===== src/rtl/fp32_add_seq_if.sv =====
`default_nettype none
// ============================================================================
// Module  : fp32_add_seq_if
// Brief   : Issue/writeback handshake bundle for the FP32 add/sub sequencer.
// Revision: 1.0
// ============================================================================
interface fp32_add_seq_if #(
  parameter int W = 32
);
  logic         in_valid;
  logic         in_ready;
  logic [W-1:0] a;
  logic [W-1:0] b;
  logic         sub;
  logic         out_valid;
  logic         out_ready;
  logic [W-1:0] result;
  logic         swap_sel;
  logic         busy;

  modport master (
    output in_valid, a, b, sub, out_ready,
    input  in_ready, out_valid, result, swap_sel, busy
  );

  modport slave (
    input  in_valid, a, b, sub, out_ready,
    output in_ready, out_valid, result, swap_sel, busy
  );
endinterface
`default_nettype wire


===== src/rtl/fp32_add_seq.sv =====
`default_nettype none
// ============================================================================
// Module  : fp32_add_seq
// Brief   : Multi-cycle FP32 add/sub, one align/normalize shift per cycle.
//           Define FP_ADD_RNE_EN for round-to-nearest-even (default truncates).
// Revision: 1.0
// ============================================================================
module fp32_add_seq #(
  parameter int EXP_W     = 8,
  parameter int FRAC_W    = 23,
  parameter int ALIGN_MAX = 27
) (
  input  wire logic     clk,
  input  wire logic     rst_n,
  fp32_add_seq_if.slave bus
);

  localparam int W      = 1 + EXP_W + FRAC_W;
  localparam int SIG_W  = FRAC_W + 1;
  localparam int EXT_W  = SIG_W + 3;
  localparam int SUM_W  = EXT_W + 1;
  localparam int DIFF_W = $clog2(ALIGN_MAX + 1);

  localparam logic [EXP_W-1:0]  c_EXP_MAX = {EXP_W{1'b1}};
  localparam logic [EXP_W-1:0]  c_ALIGN_E = EXP_W'(ALIGN_MAX);
  localparam logic [DIFF_W-1:0] c_ALIGN_D = DIFF_W'(ALIGN_MAX);
  localparam logic [W-1:0]      c_QNAN    = {1'b0, {EXP_W{1'b1}}, 1'b1, {(FRAC_W-1){1'b0}}};

  localparam logic [2:0] c_IDLE  = 3'd0;
  localparam logic [2:0] c_CHECK = 3'd1;
  localparam logic [2:0] c_SWAP  = 3'd2;
  localparam logic [2:0] c_ALIGN = 3'd3;
  localparam logic [2:0] c_ADD   = 3'd4;
  localparam logic [2:0] c_NORM  = 3'd5;
  localparam logic [2:0] c_ROUND = 3'd6;
  localparam logic [2:0] c_DONE  = 3'd7;

  logic [2:0]        r_state;
  logic [2:0]        w_state_nx;

  logic              r_sa, r_sb;
  logic [EXP_W-1:0]  r_ea, r_eb;
  logic [FRAC_W-1:0] r_fa, r_fb;
  logic [EXT_W-1:0]  r_large, r_small;
  logic              r_sticky;
  logic [DIFF_W-1:0] r_diff;
  logic [EXP_W-1:0]  r_exp;
  logic              r_sign;
  logic              r_eff_sub;
  logic [SUM_W-1:0]  r_sum;
  logic [W-1:0]      r_result;
  logic              r_swap;

  logic              w_nan_a, w_nan_b, w_inf_a, w_inf_b, w_zero_a, w_zero_b;
  logic              w_special;
  logic [W-1:0]      w_special_res;
  logic              w_swap;
  logic [EXP_W-1:0]  w_e_large, w_e_small, w_exp_diff;
  logic [FRAC_W-1:0] w_f_large, w_f_small;
  logic              w_s_large;
  logic [DIFF_W-1:0] w_diff_clip;
  logic [EXT_W-1:0]  w_small_sh;
  logic              w_align_last;
  logic [EXP_W-1:0]  w_exp_inc, w_exp_dec;
  logic [W-1:0]      w_round_res;

  // Operand classification on the captured (sign-adjusted) operands
  assign w_nan_a  = (r_ea == c_EXP_MAX) && (r_fa != '0);
  assign w_nan_b  = (r_eb == c_EXP_MAX) && (r_fb != '0);
  assign w_inf_a  = (r_ea == c_EXP_MAX) && (r_fa == '0);
  assign w_inf_b  = (r_eb == c_EXP_MAX) && (r_fb == '0);
  assign w_zero_a = (r_ea == '0);
  assign w_zero_b = (r_eb == '0);

  always_comb begin
    w_special     = 1'b1;
    w_special_res = '0;
    if (w_nan_a || w_nan_b || (w_inf_a && w_inf_b && (r_sa != r_sb))) begin
      w_special_res = c_QNAN;
    end else if (w_inf_a) begin
      w_special_res = {r_sa, c_EXP_MAX, {FRAC_W{1'b0}}};
    end else if (w_inf_b) begin
      w_special_res = {r_sb, c_EXP_MAX, {FRAC_W{1'b0}}};
    end else if (w_zero_a && w_zero_b) begin
      w_special_res = {r_sa & r_sb, {(W-1){1'b0}}};
    end else if (w_zero_a) begin
      w_special_res = {r_sb, r_eb, r_fb};
    end else if (w_zero_b) begin
      w_special_res = {r_sa, r_ea, r_fa};
    end else begin
      w_special = 1'b0;
    end
  end

  // Magnitude compare drives the swap mux; equal magnitudes keep a on the large path
  assign w_swap      = {r_eb, r_fb} > {r_ea, r_fa};
  assign w_e_large   = w_swap ? r_eb : r_ea;
  assign w_e_small   = w_swap ? r_ea : r_eb;
  assign w_f_large   = w_swap ? r_fb : r_fa;
  assign w_f_small   = w_swap ? r_fa : r_fb;
  assign w_s_large   = w_swap ? r_sb : r_sa;
  assign w_exp_diff  = w_e_large - w_e_small;
  assign w_diff_clip = (w_exp_diff > c_ALIGN_E) ? c_ALIGN_D : w_exp_diff[DIFF_W-1:0];

  assign w_small_sh   = r_small >> 1;
  assign w_align_last = (r_diff == DIFF_W'(1)) || (w_small_sh == '0);
  assign w_exp_inc    = r_exp + EXP_W'(1);
  assign w_exp_dec    = r_exp - EXP_W'(1);

`ifdef FP_ADD_RNE_EN
  logic              w_inc;
  logic [SIG_W:0]    w_rnd;
  logic [EXP_W-1:0]  w_rnd_exp;
  logic [FRAC_W-1:0] w_rnd_frac;

  // G=bit2, R=bit1, S=bit0|sticky; a carry out of the significand bumps the exponent
  always_comb begin
    w_inc       = r_sum[2] && (r_sum[1] || r_sum[0] || r_sticky || r_sum[3]);
    w_rnd       = {1'b0, r_sum[EXT_W-1:3]} + {{SIG_W{1'b0}}, w_inc};
    w_rnd_exp   = w_rnd[SIG_W] ? w_exp_inc : r_exp;
    w_rnd_frac  = w_rnd[SIG_W] ? w_rnd[SIG_W-1:1] : w_rnd[FRAC_W-1:0];
    if (w_rnd_exp == c_EXP_MAX) begin
      w_round_res = {r_sign, c_EXP_MAX, {FRAC_W{1'b0}}};
    end else begin
      w_round_res = {r_sign, w_rnd_exp, w_rnd_frac};
    end
  end
`else
  wire logic w_unused_grs = ^{r_sum[2:0], r_sticky};

  assign w_round_res = {r_sign, r_exp, r_sum[EXT_W-2:3]};
`endif

  always_ff @(posedge clk or negedge rst_n) begin
    if (!rst_n) begin
      r_state <= c_IDLE;
    end else begin
      r_state <= w_state_nx;
    end
  end

  always_comb begin
    w_state_nx = r_state;
    case (r_state)
      c_IDLE:  if (bus.in_valid) w_state_nx = c_CHECK;
      c_CHECK: w_state_nx = w_special ? c_DONE : c_SWAP;
      c_SWAP:  w_state_nx = (w_exp_diff == '0) ? c_ADD : c_ALIGN;
      c_ALIGN: if (w_align_last) w_state_nx = c_ADD;
      c_ADD:   w_state_nx = c_NORM;
      c_NORM: begin
        if (r_sum[SUM_W-1]) begin
          w_state_nx = (w_exp_inc == c_EXP_MAX) ? c_DONE : c_ROUND;
        end else if (r_sum == '0) begin
          w_state_nx = c_DONE;
        end else if (!r_sum[SUM_W-2]) begin
          if (w_exp_dec == '0) begin
            w_state_nx = c_DONE;
          end else if (r_sum[SUM_W-3]) begin
            w_state_nx = c_ROUND;
          end
        end else begin
          w_state_nx = c_ROUND;
        end
      end
      c_ROUND: w_state_nx = c_DONE;
      c_DONE:  if (bus.out_ready) w_state_nx = c_IDLE;
      default: w_state_nx = c_IDLE;
    endcase
  end

  always_comb begin
    bus.in_ready  = (r_state == c_IDLE);
    bus.busy      = (r_state != c_IDLE);
    bus.out_valid = (r_state == c_DONE);
    bus.result    = r_result;
    bus.swap_sel  = r_swap;
  end

  always_ff @(posedge clk or negedge rst_n) begin
    if (!rst_n) begin
      r_sa      <= 1'b0;
      r_sb      <= 1'b0;
      r_ea      <= '0;
      r_eb      <= '0;
      r_fa      <= '0;
      r_fb      <= '0;
      r_large   <= '0;
      r_small   <= '0;
      r_sticky  <= 1'b0;
      r_diff    <= '0;
      r_exp     <= '0;
      r_sign    <= 1'b0;
      r_eff_sub <= 1'b0;
      r_sum     <= '0;
      r_result  <= '0;
      r_swap    <= 1'b0;
    end else begin
      case (r_state)
        c_IDLE: begin
          if (bus.in_valid) begin
            r_sa   <= bus.a[W-1];
            r_ea   <= bus.a[W-2:FRAC_W];
            r_fa   <= bus.a[FRAC_W-1:0];
            r_sb   <= bus.b[W-1] ^ bus.sub;
            r_eb   <= bus.b[W-2:FRAC_W];
            r_fb   <= bus.b[FRAC_W-1:0];
            r_swap <= 1'b0;
          end
        end
        c_CHECK: begin
          if (w_special) r_result <= w_special_res;
        end
        c_SWAP: begin
          r_swap    <= w_swap;
          r_large   <= {1'b1, w_f_large, 3'b000};
          r_small   <= {1'b1, w_f_small, 3'b000};
          r_diff    <= w_diff_clip;
          r_exp     <= w_e_large;
          r_sign    <= w_s_large;
          r_eff_sub <= r_sa ^ r_sb;
          r_sticky  <= 1'b0;
        end
        c_ALIGN: begin
          r_small  <= w_small_sh;
          r_sticky <= r_sticky | r_small[0];
          r_diff   <= r_diff - DIFF_W'(1);
        end
        c_ADD: begin
          // large >= small in magnitude, so the difference never goes negative
          r_sum <= r_eff_sub ? ({1'b0, r_large} - {1'b0, r_small})
                             : ({1'b0, r_large} + {1'b0, r_small});
        end
        c_NORM: begin
          if (r_sum[SUM_W-1]) begin
            r_sum    <= r_sum >> 1;
            r_sticky <= r_sticky | r_sum[0];
            r_exp    <= w_exp_inc;
            if (w_exp_inc == c_EXP_MAX) r_result <= {r_sign, c_EXP_MAX, {FRAC_W{1'b0}}};
          end else if (r_sum == '0) begin
            r_result <= '0;
          end else if (!r_sum[SUM_W-2]) begin
            r_sum <= r_sum << 1;
            r_exp <= w_exp_dec;
            if (w_exp_dec == '0) r_result <= {r_sign, {(W-1){1'b0}}};
          end
        end
        c_ROUND: begin
          r_result <= w_round_res;
        end
        default: begin
        end
      endcase
    end
  end

endmodule
`default_nettype wire


===== src/flat_wrapper.sv =====
// flat-port wrapper written by rule: the top's interface ports become plain ports
module fp32_add_seq_flat 
#(
  parameter int EXP_W     = 8,
  parameter int FRAC_W    = 23,
  parameter int ALIGN_MAX = 27
)
  (clk, rst_n, bus_in_valid, bus_a, bus_b, bus_sub, bus_out_ready, bus_in_ready, bus_out_valid, bus_result, bus_swap_sel, bus_busy);
  fp32_add_seq_if #(.W(32)) bus_i ();
  input  wire logic clk;
  input  wire logic rst_n;
  input wire logic [$bits(bus_i.in_valid)-1:0] bus_in_valid;
  input wire logic [$bits(bus_i.a)-1:0] bus_a;
  input wire logic [$bits(bus_i.b)-1:0] bus_b;
  input wire logic [$bits(bus_i.sub)-1:0] bus_sub;
  input wire logic [$bits(bus_i.out_ready)-1:0] bus_out_ready;
  output wire logic [$bits(bus_i.in_ready)-1:0] bus_in_ready;
  output wire logic [$bits(bus_i.out_valid)-1:0] bus_out_valid;
  output wire logic [$bits(bus_i.result)-1:0] bus_result;
  output wire logic [$bits(bus_i.swap_sel)-1:0] bus_swap_sel;
  output wire logic [$bits(bus_i.busy)-1:0] bus_busy;
  assign bus_i.in_valid = bus_in_valid;
  assign bus_i.a = bus_a;
  assign bus_i.b = bus_b;
  assign bus_i.sub = bus_sub;
  assign bus_i.out_ready = bus_out_ready;
  assign bus_in_ready = bus_i.in_ready;
  assign bus_out_valid = bus_i.out_valid;
  assign bus_result = bus_i.result;
  assign bus_swap_sel = bus_i.swap_sel;
  assign bus_busy = bus_i.busy;
  fp32_add_seq #(.EXP_W(EXP_W), .FRAC_W(FRAC_W), .ALIGN_MAX(ALIGN_MAX)) u_core (.clk(clk), .rst_n(rst_n), .bus(bus_i));
endmodule

===== config.mk =====
export PLATFORM = ihp-sg13g2
export DESIGN_NAME = fp32_add_seq_flat
export DESIGN_NICKNAME = d
export VERILOG_FILES = /design/src/rtl/fp32_add_seq_if.sv /design/src/rtl/fp32_add_seq.sv /design/src/flat_wrapper.sv
export SDC_FILE = /design/constraint.sdc
export NUM_CORES = 1
export LEC_CHECK = 0
export BUFFER_PORTS_ARGS = -buffer_cell sg13g2_buf_2
export CAP_MARGIN = 15
export CORE_MARGIN = 24
export CORE_UTILIZATION = 44
export CTS_BUF_LIST = sg13g2_buf_8
export CTS_CLUSTER_SIZE = 4
export DETAILED_ROUTE_END_ITERATION = 16
export HOLD_SLACK_MARGIN = 0.03
export PLACE_DENSITY_LB_ADDON = 0.2
export SYNTH_ARGS = -nofsm -noshare
export SYNTH_HDL_FRONTEND = slang
export SYNTH_SLANG_ARGS = --single-unit

===== constraint.sdc =====
create_clock -name clk -period 3.2 [get_ports clk]
set_input_delay 0 -clock clk [delete_from_list [all_inputs] [get_ports clk]]
set_output_delay 0 -clock clk [all_outputs]
set_load 0.02 [all_outputs]

; ---- After elaboration in Yosys (flattened, before gate mapping)
; Index checks and enable logic that the tools add are counted.
[totals]
ff_bits = 194
inputBits = 69
out_inout_bits = 36
elab_cells = 135
[classes]
add_sub_neg = 6
magnitude_cmp = 2
n_eq_ne = 22
mux = 50
bitwise_logic = 3
reduce_logical = 34
[op_table]
columns = cell, n
row1 = 2-to-1 mux 32 bit, 12
row2 = case mux 32 bit (3 select lines), 1
row3 = 2-to-1 mux 28 bit, 3
row4 = case mux 28 bit (2 select lines), 1
row5 = case mux 27 bit (2 select lines), 1
row6 = logical NOT 23 bit, 2
row7 = 2-to-1 mux 23 bit, 2
row8 = nonzero test 23 bit, 2
row9 = 2-to-1 mux 8 bit, 5
row10 = logical NOT 8 bit, 4
row11 = greater-than comparator 31 bit, 1
row12 = 2-to-1 mux 3 bit, 10
row13 = adder 27 x 27 -> 28 bit, 1
row14 = logical NOT 28 bit, 1
row15 = subtractor 27 x 27 -> 28 bit, 1
row16 = logical NOT 27 bit, 1
row17 = 2-to-1 mux 27 bit, 1
row18 = equality test 8 bit (second input constant), 3
row19 = case mux 3 bit (8 select lines), 1
row20 = case mux 8 bit (2 select lines), 1
row21 = equality test 3 bit (second input constant), 4
row22 = case mux 5 bit (2 select lines), 1
row23 = 2-to-1 mux 1 bit, 9
row24 = adder 8 x 1 -> 8 bit (second input constant), 1
row25 = 28 further kinds, 48

; ---- Logic depth before layout (Yosys ltp)
; Gate-level depths: netlist (run 1).
[logic_depth]
depth_word = 9
mapped_depth = 20
mapped_depth_nobuf = 13

; ---- Worst setup path after synthesis (run 1)
; No wires, ideal clock.
[synth_timing]
path_kind = reg2reg
startpoint = reg u_core.r_small[2]
endpoint = reg u_core.r_sum[26]
setup_time_ps = 118
arrival_time_ps = 2126
required_time_ps = 3082
setup_slack_ps = 956
stages_incl_launch_ff = 20
path_buffers = 6
synth_period_minus_slack_ps = 2244
cell_sequence = dfrbpq_1 > buf_4 > nor3_2 > buf_4 > a22oi_1 > a221oi_1 > a221oi_1 > buf_4 > a21o_1 > buf_4 > a221oi_1 > buf_4 > o21ai_1 > a221oi_1 > o21ai_1 > a22oi_1 > buf_4 > o21ai_1 > or4_1 > and4_1
[synth_via]
elab_chain_cells = 3
word_cells_on_any_way = 4
cone_classes = 2 x add/sub / 2 x mux
[synth_lines]
columns = item, line_no
row1 = start: declaration, fp32_add_seq.sv:44  ; logic [EXT_W-1:0] r_large, r_small;
row2 = start signal: assignment, fp32_add_seq.sv:216  ; r_small <= {1'b1, w_f_small, 3'b000};
row3 = start signal: assignment, fp32_add_seq.sv:224  ; r_small <= w_small_sh;
row4 = adder 27 x 27 -> 28 bit / subtractor 27 x 27 -> 28 bit (equally long branches), "fp32_add_seq.sv:231, fp32_add_seq.sv:230"
row5 = 2-to-1 mux 28 bit *, fp32_add_seq.sv:230  ; r_sum <= r_eff_sub ? ({1'b0, r_large} - {1'b0, r_small})
row6 = case mux 28 bit (2 select lines) *, fp32_add_seq.sv:198  ; case (r_state)
row7 = end signal: assignment, fp32_add_seq.sv:230
row8 = end signal: assignment, fp32_add_seq.sv:235  ; r_sum <= r_sum >> 1;
row9 = end signal: assignment, fp32_add_seq.sv:242  ; r_sum <= r_sum << 1;
row10 = end: declaration, fp32_add_seq.sv:50  ; logic [SUM_W-1:0] r_sum;
; Mark *: on every way between the ends. The rest lies on a longest branch, timed or not.
; A chain may end at the register's enable or synchronous reset.

; ---- Worst setup path in the final report (run 1)
[layout_timing]
startpoint = reg u_core.r_fb[2]
endpoint = reg u_core.r_diff[1]
[layout_via]
elab_chain_cells = 6
word_cells_on_any_way = 7
cone_classes = 1 x add/sub / 2 x order compare / 4 x mux
[layout_lines]
columns = item, line_no
row1 = start: declaration, fp32_add_seq.sv:43  ; logic [FRAC_W-1:0] r_fa, r_fb;
row2 = start signal: assignment, fp32_add_seq.sv:206  ; r_fb <= bus.b[FRAC_W-1:0];
row3 = greater-than comparator 31 bit *, fp32_add_seq.sv:96  ; assign w_swap = {r_eb, r_fb} > {r_ea, r_fa};
row4 = "2-to-1 mux 8 bit, on equally long branches", "fp32_add_seq.sv:97, fp32_add_seq.sv:98"
row5 = subtractor 8 bit *, fp32_add_seq.sv:102  ; assign w_exp_diff = w_e_large - w_e_small;
row6 = greater-than comparator 8 x 5 -> 1 bit, fp32_add_seq.sv:103  ; assign w_diff_clip = (w_exp_diff > c_ALIGN_E) ? c_ALIGN_D : w_exp_diff[DIFF_W-1:0];
row7 = 2-to-1 mux 5 bit *, fp32_add_seq.sv:103
row8 = case mux 5 bit (2 select lines) *, fp32_add_seq.sv:198
row9 = end signal: assignment, fp32_add_seq.sv:217  ; r_diff <= w_diff_clip;
row10 = end signal: assignment, fp32_add_seq.sv:226  ; r_diff <= r_diff - DIFF_W'(1);
row11 = end: declaration, fp32_add_seq.sv:46  ; logic [DIFF_W-1:0] r_diff;
; Marks and branches as above.

==> flow_summary.yaml, run 1 <==
drt:
  postRouteAntennaNets: 0
  routed-via-count: 13700
  wire_per_inst_um: 31.0
  top_layer: "Metal5"
  firstDrtPassIters: 5
  viasPerCell: 6.78
  wl_metal2_mm: 30.0
  drc: 0
  drt_iter0_markers: 889
  routed_wl_mm: 62.9
  wl_metal4_mm: 2.76
  wl_metal3_mm: 30.1
synth:
  synth.largest_area_cell: "dfrbpq_1"
  synth_area_um2: 26400
  synthCells: 1901
  syn_area_per_cell_um2: 13.9
  ys_seq_area_share_pct: 36.0
  synth_area_leaders: "dfrbpq_1 (36%), o21ai_1 (8.3%), mux2_1 (8.0%)"
  synthFlopType: "dfrbpq_1"
  synth_top_cell_area_share_pct: 36.0
  yosysUniqueCellTypes: 38
  synth-seq-cells: 194
  syn-num-nets: 1970
  yosysWarnings: 1
worst_hold_path:
  hold_path_class: "in -> async"
timing:
  drv_fanout: 1
  rsz0062_at_grt: "false"
  hold_viol: 0
  final_max_slew_viol_count: 0
  period_minus_slack_ns: 2.86
  fin_hold_ws_ns: 0.0753
  worst_slew_pin_slew_ns: 0.429
  post-route-period-util_pct: 89.3
  fmax_mhz: 350
  tns_ns: 0
  finClkSkew_ns: 0.00956
  relSlewSlack_pct: 82.9
  setup_violations: 0
global_route:
  grtUsageTotal_pct: 9.61
  antenna_found_initial: 0
  grt_pass1_wl_mm: 96.2
  overflow: 0
  grt_pass1_vias: 14000
  grt_max_degree: 17
setup_path:
  regToRegSetupSlack_ns: 0.34
  reg2reg_from: "u_core.r_fb[2]"
  critPathKind: "reg -> reg"
  cp.arrival_ns: 3.05
  cp.required_ns: 3.39
  r2r_cells: 13
  end_kind: "register"
  start_kind: "register"
  cp_max_fo: 8
  rr_endpoint: "u_core.r_diff[1]"
power_and_ir_drop:
  p_leak_nw: 2080
  seqPwrFrac_pct: 40.9
  power_frac_comb_pct: 46.6
  swShare_pct: 39.5
  power.internal_w: 0.00888
  switchingPower_w: 0.00579
  power_per_cell_area_nw_per_um2: 518
  p_clk_share_pct: 12.5
  vdd.ir_drop.worst_uv: 6690
floorplan:
  core_um2: 59200
  start_util_pct: 44.5
  die_w_um: 293
  die_h_um: 293
  io_pins: 105
  placementRows: 64
  dieArea_um2: 85700
  n_tap_cell: 0
layout:
  diodes: 0
  drive_gt1_share_pct: 8.78
  fin_util_pct: 47.8
  nFillCells: 3555
  finalNetCount: 2096
  area_delta_synth_final_pct: 7.44
clock_network:
  cts_setup_buffers: 0
  ctsLongestPathBuffers: 3
  clkLatencyLatePin_ns: 0.32
  clk_pin_slew_ns: 0.03
  cts_tree: "done"
  cts-root-buf: "buf_8"
  cts_resized: 0
  clock_sink_count: 194
  cts_buffers: 49
  cts_hold_buf: 67
  cts_max_level: 5
placed_design:
  io_buffers: 104
  routabilityCongestion: 0.554
  dp_hpwl_mm: 50.3
status:
  violations: "max-fanout violations"
  status: "finished with violations"
job:
  cap_violations: 0
-- metal layers --
layer,vias to the layer above,global-route usage (%)
Metal3,396,16.7
Metal5,-,0
Metal2,6423,21.6
Metal1,6917,-
Metal4,5,0.548
-- cells in the mapped netlist (12+ instances only) --
cell	instances
nor4_1	41
nor2b_1	47
and2_1	23
inv_1	100
buf_8	15
o21ai_1	240
xnor2_1	39
nand3_1	45
a21o_1	16
nand2_1	180
dfrbpq_1	194
a221oi_1	52
xor2_1	19
mux2_1	116
buf_2	24
a22oi_1	69
or2_1	12
nand4_1	22
nor2_1	110
nand2b_1	56
buf_1	203
buf_4	30
nor3_1	34
a21oi_1	158
-- power groups by stage --
stage | clock, W | sequential (W) | combinational [W]
finish | 0.00184 | 0.00599 | 0.00684
global route | 0.00196 | 0.00614 | 0.00756
CTS | 0.00185 | 0.00598 | 0.00676
detailed placement | 0 | 0.00601 | 0.00668
global placement | 0 | 0.00599 | 0.00660
floorplan | 0 | 0.00518 | 0.00614
-- metrics by stage --
| stage | setup WS, ns | std cells | total power, W | instance area [µm²] |
|---|---|---|---|---|
| 2_1_floorplan | 0.956 | 1901 | 0.0113 | 26400 |
| 3_3_place_gp | 0.480 | 1909 | 0.0126 | 26100 |
| 3_5_place_dp | 0.433 | 1909 | 0.0127 | 26100 |
| 4_1_cts | 0.406 | 2027 | 0.0146 | 28300 |
| 5_1_grt | 0.197 | 2027 | 0.0157 | 28300 |
| 6_report | 0.342 | 2027 | 0.0147 | 28300 |
-- how the worst max path moves through the flow --
stage	from	slack, ns	endpoint	depth (start not counted)
5_1_grt	u_core.r_small[5]	0.20	u_core.r_sum[25]	13
4_1_cts	u_core.r_fb[2]	0.41	u_core.r_diff[1]	13
2_1_floorplan	u_core.r_small[2]	0.96	u_core.r_sum[26]	19
6_report	u_core.r_fb[2]	0.34	u_core.r_diff[1]	13
3_3_place_gp	u_core.r_fb[2]	0.48	u_core.r_diff[1]	13
3_5_place_dp	u_core.r_fb[2]	0.43	u_core.r_diff[1]	13
-- critical path, stage by stage, from the launching register on --
cell	delay, ns
dfrbpq_1	0.26
nor3_1	0.26
a21o_1	0.17
a221oi_1	0.08
o21ai_1	0.22
nand3_1	0.23
a221oi_1	0.43
nor2_2	0.18
o21ai_1	0.30
nor3_2	0.10
nor2b_1	0.08
xnor2_1	0.15
nor4_1	0.20
o21ai_1	0.07
-- sequential cells by signal (all words and copies together), names as in the netlist --
name / cells
u_core.bus.result: 32
u_core.bus.swap_sel: 1
u_core.r_diff: 5
u_core.r_ea: 8
u_core.r_eb: 8
u_core.r_eff_sub: 1
u_core.r_exp: 8
u_core.r_fa: 23
u_core.r_fb: 23
u_core.r_large: 24
u_core.r_sa: 1
u_core.r_sb: 1
u_core.r_sign: 1
u_core.r_small: 27
u_core.r_state: 3
u_core.r_sum: 28
-- logic make-up (layout without fill, tap and decap cells) --
group,after synthesis,in the layout,synth area share (%)
xor gates and xnor gates,58,58,3.19
muxes,117,117,8.06
buffers and inverters,377,503,11.8
and+or+nand+nor,618,618,20.7
DFF,194,194,36.0
AOI/OAI and AO/OA,537,537,20.3
-- final cells by class --
class / instances / area (µm²) / share of cell area, %
clock buffer: 49 / 1160 / 4.08
clock inverter: 2 / 10.9 / 0.0384
inverter: 104 / 573 / 2.02
multi-input combinational: 1330 / 13800 / 48.6
sequential: 194 / 9500 / 33.5
timing repair buffer: 348 / 3320 / 11.7
-- cells in the final DEF, fill, tap and decap left out, types with 67 or more instances in the layout --
master,instances
dlygate4sd3_1,67
dfrbpq_1,194
nand2_1,180
o21ai_1,240
mux2_1,116
a22oi_1,69
buf_2,104
inv_1,102
buf_1,177
a21oi_1,158
nor2_1,110
(Power assumes the default switching activity.)
==> run 2, diff against run 1 <==
--- a/config.mk
+++ b/config.mk
@@ -10,10 +10,12 @@
 export CORE_MARGIN = 24
 export CORE_UTILIZATION = 44
 export CTS_BUF_LIST = sg13g2_buf_8
+export CTS_CLUSTER_DIAMETER = 60
 export CTS_CLUSTER_SIZE = 4
 export DETAILED_ROUTE_END_ITERATION = 16
 export HOLD_SLACK_MARGIN = 0.03
 export PLACE_DENSITY_LB_ADDON = 0.2
+export REMOVE_ABC_BUFFERS = 1
 export SYNTH_ARGS = -nofsm -noshare
 export SYNTH_HDL_FRONTEND = slang
 export SYNTH_SLANG_ARGS = --single-unit
==> run 2 against run 1 <==
The run still ends with max-fanout violations unresolved; clock power about the same; critical endpoint is now u_core.r_diff[2]; critical path depth up 1; worst setup slack better by 0.012 ns; fmax up 0.43%; sequential power grew 0.7%; sequential share of layout area is 0.054 points higher; core utilization down 0.077 points; non-clock buffer count is 8 lower; largest power group unchanged; first-iteration DRC count is 17% higher; hold slack gained 0.11 ns; clock-buffer cell count stayed put.
==> flow_summary.yaml, run 2 (synthesis gave the netlist of run 1 again) <==
placed_design:
  io_buffers: 104
  preCtsSetupSlack_ns: 0.434
  dp_hpwl_mm: 50.6
  routabilityCongestion: 0.513
drt:
  drc: 0
  wire_per_inst_um: 32.3
  wl_metal2_mm: 30.8
  postRouteAntennaNets: 0
  routed_wl_mm: 65.1
  viasPerCell: 7.00
  drt_iter0_markers: 1042
  firstDrtPassIters: 5
  wl_metal3_mm: 30.5
  routed-via-count: 14100
  wl_metal4_mm: 3.73
layout:
  drive_gt1_share_pct: 8.92
  area_delta_synth_final_pct: 7.27
  final_common_cell: "o21ai_1"
  largest_reg_flops: 32
  diodes: 0
  finalNetCount: 2088
  most-common-layout-cells: "o21ai_1 (240), dfrbpq_1 (194), nand2_1 (180)"
timing:
  period_minus_slack_ns: 2.85
  rsz0062_at_grt: "false"
  relSlewSlack_pct: 81.6
  fmax_mhz: 351
  hold_viol: 0
  worst_slew_pin_slew_ns: 0.460
  setup_violations: 0
  post-route-period-util_pct: 88.9
  tns_ns: 0
  drv_fanout: 1
  finClkSkew_ns: 0.0151
  fin_ws_ns: 0.354
  final_max_slew_viol_count: 0
power_and_ir_drop:
  swShare_pct: 40.0
  seqPwrFrac_pct: 40.7
  power_per_cell_area_nw_per_um2: 524
  switchingPower_w: 0.00592
  p_clk_share_pct: 12.6
  power_frac_comb_pct: 46.7
  power.internal_w: 0.00889
  vdd.ir_drop.worst_uv: 13300
  p_leak_nw: 2070
worst_hold_path:
  hold_path_class: "in -> reg"
  hp-start: "bus_out_ready"
  hold_depth: 4
  whs_endpoint: "u_core.r_state[2]"
setup_path:
  cp.required_ns: 3.40
  cp.arrival_ns: 3.04
  start_kind: "register"
  end_kind: "register"
  reg2reg_from: "u_core.r_ea[5]"
  r2r_cells: 14
  rr_endpoint: "u_core.r_diff[2]"
  cp_max_fo: 8
  regToRegSetupSlack_ns: 0.35
  critPathKind: "reg -> reg"
clock_network:
  clk_pin_slew_ns: 0.03
  cts_setup_buffers: 0
  ctsLongestPathBuffers: 3
  cts-root-buf: "buf_8"
  clkLatencyLatePin_ns: 0.32
  clock_sink_count: 194
  cts_buffers: 49
  cts_tree: "done"
  cts_max_level: 5
floorplan:
  start_util_pct: 44.5
  die_w_um: 293
  die_h_um: 293
  dieArea_um2: 85700
  n_tap_cell: 0
  io_pins: 105
  core_um2: 59200
  placementRows: 64
global_route:
  grt_pass1_wl_mm: 97.9
  overflow: 0
  grt_pass1_vias: 13800
  antenna_found_initial: 0
  grt_max_degree: 17
  grtUsageTotal_pct: 9.85
job:
  cap_violations: 0
status:
  violations: "max-fanout violations"
  status: "finished with violations"
-- run 2: through the flow --
step / instance area [µm²] / hold WS (ns) / utilization, % / power, W / std cells
after floorplan: 23800 / 0.0970 / - / 0.0105 / 1628
after global placement: 26000 / 0.191 / 43.9 / 0.0127 / 1900
after detailed placement: 26000 / 0.193 / 43.9 / 0.0128 / 1900
after CTS: 28300 / 0.146 / 47.8 / 0.0147 / 2019
after global routing: 28300 / 0.184 / 47.8 / 0.0158 / 2019
final: 28300 / 0.184 / 47.8 / 0.0148 / 2019
-- run 2: per-layer routing --
layer   up-vias  part of all wire (%)  track usage [%]
Metal5        -                 0.078                0
Metal4        9                   5.7            0.377
Metal1     6908                     -                -
Metal3      594                    47             16.5
Metal2     6626                    47             23.2
-- run 2: worst max-delay path by stage --
stage | slack (ns) | endpoint | depth (start not counted) | from
floorplan | 0.18 | u_core.r_ea[0] | 3 | u_core.r_state[0]
global placement | 0.52 | u_core.r_diff[1] | 13 | u_core.r_fb[0]
detailed placement | 0.43 | u_core.r_diff[1] | 13 | u_core.r_fb[2]
CTS | 0.42 | u_core.r_diff[1] | 13 | u_core.r_fb[2]
global route | 0.16 | u_core.r_diff[3] | 14 | u_core.r_ea[5]
finish | 0.35 | u_core.r_diff[2] | 14 | u_core.r_ea[5]
-- run 2: critical path, stage by stage, from the launching register on --
cell and delay (ns):
dfrbpq_1 0.20, buf_1 0.14, nor2b_2 0.13, nor2_1 0.13
nand4_1 0.15, nor4_2 0.33, and4_1 0.26, a221oi_1 0.21
nor2_2 0.25, o21ai_1 0.23, nor4_2 0.16, nor3_1 0.09
nor4_2 0.24, nor3_2 0.10, a21o_1 0.11
-- run 2: timing repair --
action                    in CTS  in global routing
hold endpoints to repair      66                  0
hold buffers                  68                  0
resized for setup              0                  0
-- run 2: layout make-up --
type | instances | area, µm²
clock buffers | 49 | 1160
multi-input cells | 1330 | 13800
fillers | 3583 | 30900
repair buffers | 340 | 3280
clock inverters | 2 | 10.9
inverters | 104 | 573
flip-flops and latches | 194 | 9500
-- run 2: power groups by stage --
stage	clock (W)	sequential (W)	combinational, W
6_report	0.00187	0.00603	0.00692
2_1_floorplan	0	0.00584	0.00464
3_5_place_dp	0	0.00604	0.00673
3_3_place_gp	0	0.00603	0.00664
5_1_grt	0.00198	0.00618	0.00761
4_1_cts	0.00187	0.00602	0.00682
==> run 3, diff against run 2 <==
--- a/config.mk
+++ b/config.mk
@@ -8,7 +8,7 @@
 export BUFFER_PORTS_ARGS = -buffer_cell sg13g2_buf_2
 export CAP_MARGIN = 15
 export CORE_MARGIN = 24
-export CORE_UTILIZATION = 44
+export CORE_UTILIZATION = 30
 export CTS_BUF_LIST = sg13g2_buf_8
 export CTS_CLUSTER_DIAMETER = 60
 export CTS_CLUSTER_SIZE = 4
@@ -16,6 +16,8 @@
 export HOLD_SLACK_MARGIN = 0.03
 export PLACE_DENSITY_LB_ADDON = 0.2
 export REMOVE_ABC_BUFFERS = 1
+export SETUP_SLACK_MARGIN = 0.2
+export SKIP_LAST_GASP = 1
 export SYNTH_ARGS = -nofsm -noshare
 export SYNTH_HDL_FRONTEND = slang
 export SYNTH_SLANG_ARGS = --single-unit
==> run 3 against run 2 <==
The flow still finishes with violations (max-fanout violations); routed wire length rose by 7.3%; critical path depth fell by 1; sequential power barely moved; fmax rose by 4.1%; cell count rose by 0.54%; combinational power rose by 1%; core utilization fell by 15 points; total power rose by 0.74%; critical path type unchanged; largest cell class unchanged.
==> flow_summary.yaml, run 3 (synthesis gave the netlist of run 1 again) <==
status:
  status: "finished with violations"
  violations: "max-fanout violations"
drt:
  wl_metal4_mm: 2.54
  firstDrtPassIters: 5
  postRouteAntennaNets: 0
  wire_per_inst_um: 34.4
  wl_metal2_mm: 34.5
  routed_wl_mm: 69.8
  routed-via-count: 14000
  drc: 0
  wl_metal3_mm: 32.7
  drt_iter0_markers: 1085
  viasPerCell: 6.89
timing:
  fin_ws_ns: 0.467
  post-route-period-util_pct: 85.4
  worst_slew_pin_slew_ns: 0.628
  final_max_slew_viol_count: 0
  relSlewSlack_pct: 75.0
  rsz0062_at_grt: "false"
  period_minus_slack_ns: 2.73
  finClkSkew_ns: 0.0142
  hold_viol: 0
  setup_violations: 0
  drv_fanout: 1
  tns_ns: 0
  fmax_mhz: 366
placed_design:
  routabilityCongestion: 0.512
  dp_hpwl_mm: 55.9
  io_buffers: 104
  preCtsSetupSlack_ns: 0.509
setup_path:
  slowest_delay_ns: 0.36
  cp.required_ns: 3.41
  cp_max_fo: 8
  end_kind: "register"
  critPathKind: "reg -> reg"
  cp.arrival_ns: 2.94
  start_kind: "register"
  cp_cell_sequence: "nor3_2 -> a22oi_1 -> a221oi_1 -> a221oi_1 -> a21o_1 -> a221oi_1 -> a21oi_1 -> a221oi_1 -> o21ai_1 -> a22oi_1 -> a221oi_1 -> or4_1 -> and4_1"
  cpMostUsedCell: "a221oi_1"
  crit_slowest_cell: "a221oi_1"
worst_hold_path:
  hold_path_class: "in -> reg"
clock_network:
  clock_sink_count: 194
  cts_buffers: 49
  cts-root-buf: "buf_8"
  clkLatencyLatePin_ns: 0.33
  cts_tree: "done"
  cts_resized: 0
  ctsLongestPathBuffers: 3
  cts_max_level: 5
  clk_pin_slew_ns: 0.03
layout:
  diodes: 0
  largest_reg_flops: 32
  ff_latch_area_um2: 9500
  fin_util_pct: 32.9
  most-common-layout-cells: "o21ai_1 (240), dfrbpq_1 (194), nand2_1 (180)"
  multi_input_area_um2: 13800
  final_common_cell: "o21ai_1"
  finalNetCount: 2099
  nFillCells: 5733
  area_delta_synth_final_pct: 7.64
  drive_gt1_share_pct: 8.87
floorplan:
  dieArea_um2: 119000
  n_tap_cell: 0
  core_um2: 86200
  io_pins: 105
  placementRows: 77
  start_util_pct: 30.6
  die_h_um: 344
  die_w_um: 344
global_route:
  grt_pass1_vias: 14100
  grtUsageTotal_pct: 7.61
  grt_max_degree: 17
  antenna_found_initial: 0
  grt_pass1_wl_mm: 103
  overflow: 0
power_and_ir_drop:
  p_leak_nw: 3750
  vdd.ir_drop.worst_uv: 12300
  power_per_cell_area_nw_per_um2: 526
job:
  cap_violations: 0
[run 3: worst paths after layout]
| path | slack (ns) | end | depth (start not counted) | start |
|---|---|---|---|---|
| worst max-delay path | 0.47 | u_core.r_sum[26] | 13 | u_core.r_small[1] |
| worst min-delay path | 0.12 | u_core.r_state[2] | 4 | bus_out_ready |
| worst max register to register | 0.47 | u_core.r_sum[26] | 13 | u_core.r_small[1] |
| worst min register to register | 0.30 | u_core.bus.swap_sel | 2 | u_core.bus.swap_sel |
| max in group asynchronous | 1.88 | u_core.r_state[1] | 6 | rst_n |
| min in group asynchronous | 0.29 | u_core.r_fb[10] | 2 | rst_n |
[run 3: timing repair]
action,CTS,global route
hold endpoints to repair,67,0
hold buffers,70,0
setup buffers,0,0
[run 3: layer usage]
metal / track usage, % / share of wire (%)
Metal2: 17.8 / 49
Metal3: 12.9 / 47
Metal5: 0 / 0.12
Metal4: 0.218 / 3.6
[run 3: final cells by class]
cell class                      count  area share, %
Clock buffer                       49           4.07
Clock inverter                      2         0.0384
Multi-Input combinational cell   1330           48.5
Sequential cell                   194           33.5
Timing Repair Buffer              351           11.9
Inverter                          104           2.02
[run 3: through the flow]
stage | total power (W) | hold WS (ns) | instances | instance area (µm²)
CTS | 0.0149 | 0.135 | 2030 | 28400
global placement | 0.0129 | 0.192 | 1909 | 26100
global route | 0.0159 | 0.131 | 2030 | 28400
finish | 0.0149 | 0.125 | 2030 | 28400
detailed placement | 0.0129 | 0.193 | 1909 | 26100
floorplan | 0.0105 | 0.0970 | 1628 | 23800
[run 3: critical path, delay by kind of cell, from the launching register on]
family | cells | cell delay (ns)
AND/OR/NAND/NOR | 3 | 0.52
flip-flops | 1 | 0.22
AO/OA/AOI/OAI | 10 | 1.86
[run 3: power by group]
part	internal (W)	switching (W)
combinational	0.00291	0.00410
clock	0.00112	0.000728
sequential	0.00487	0.00118
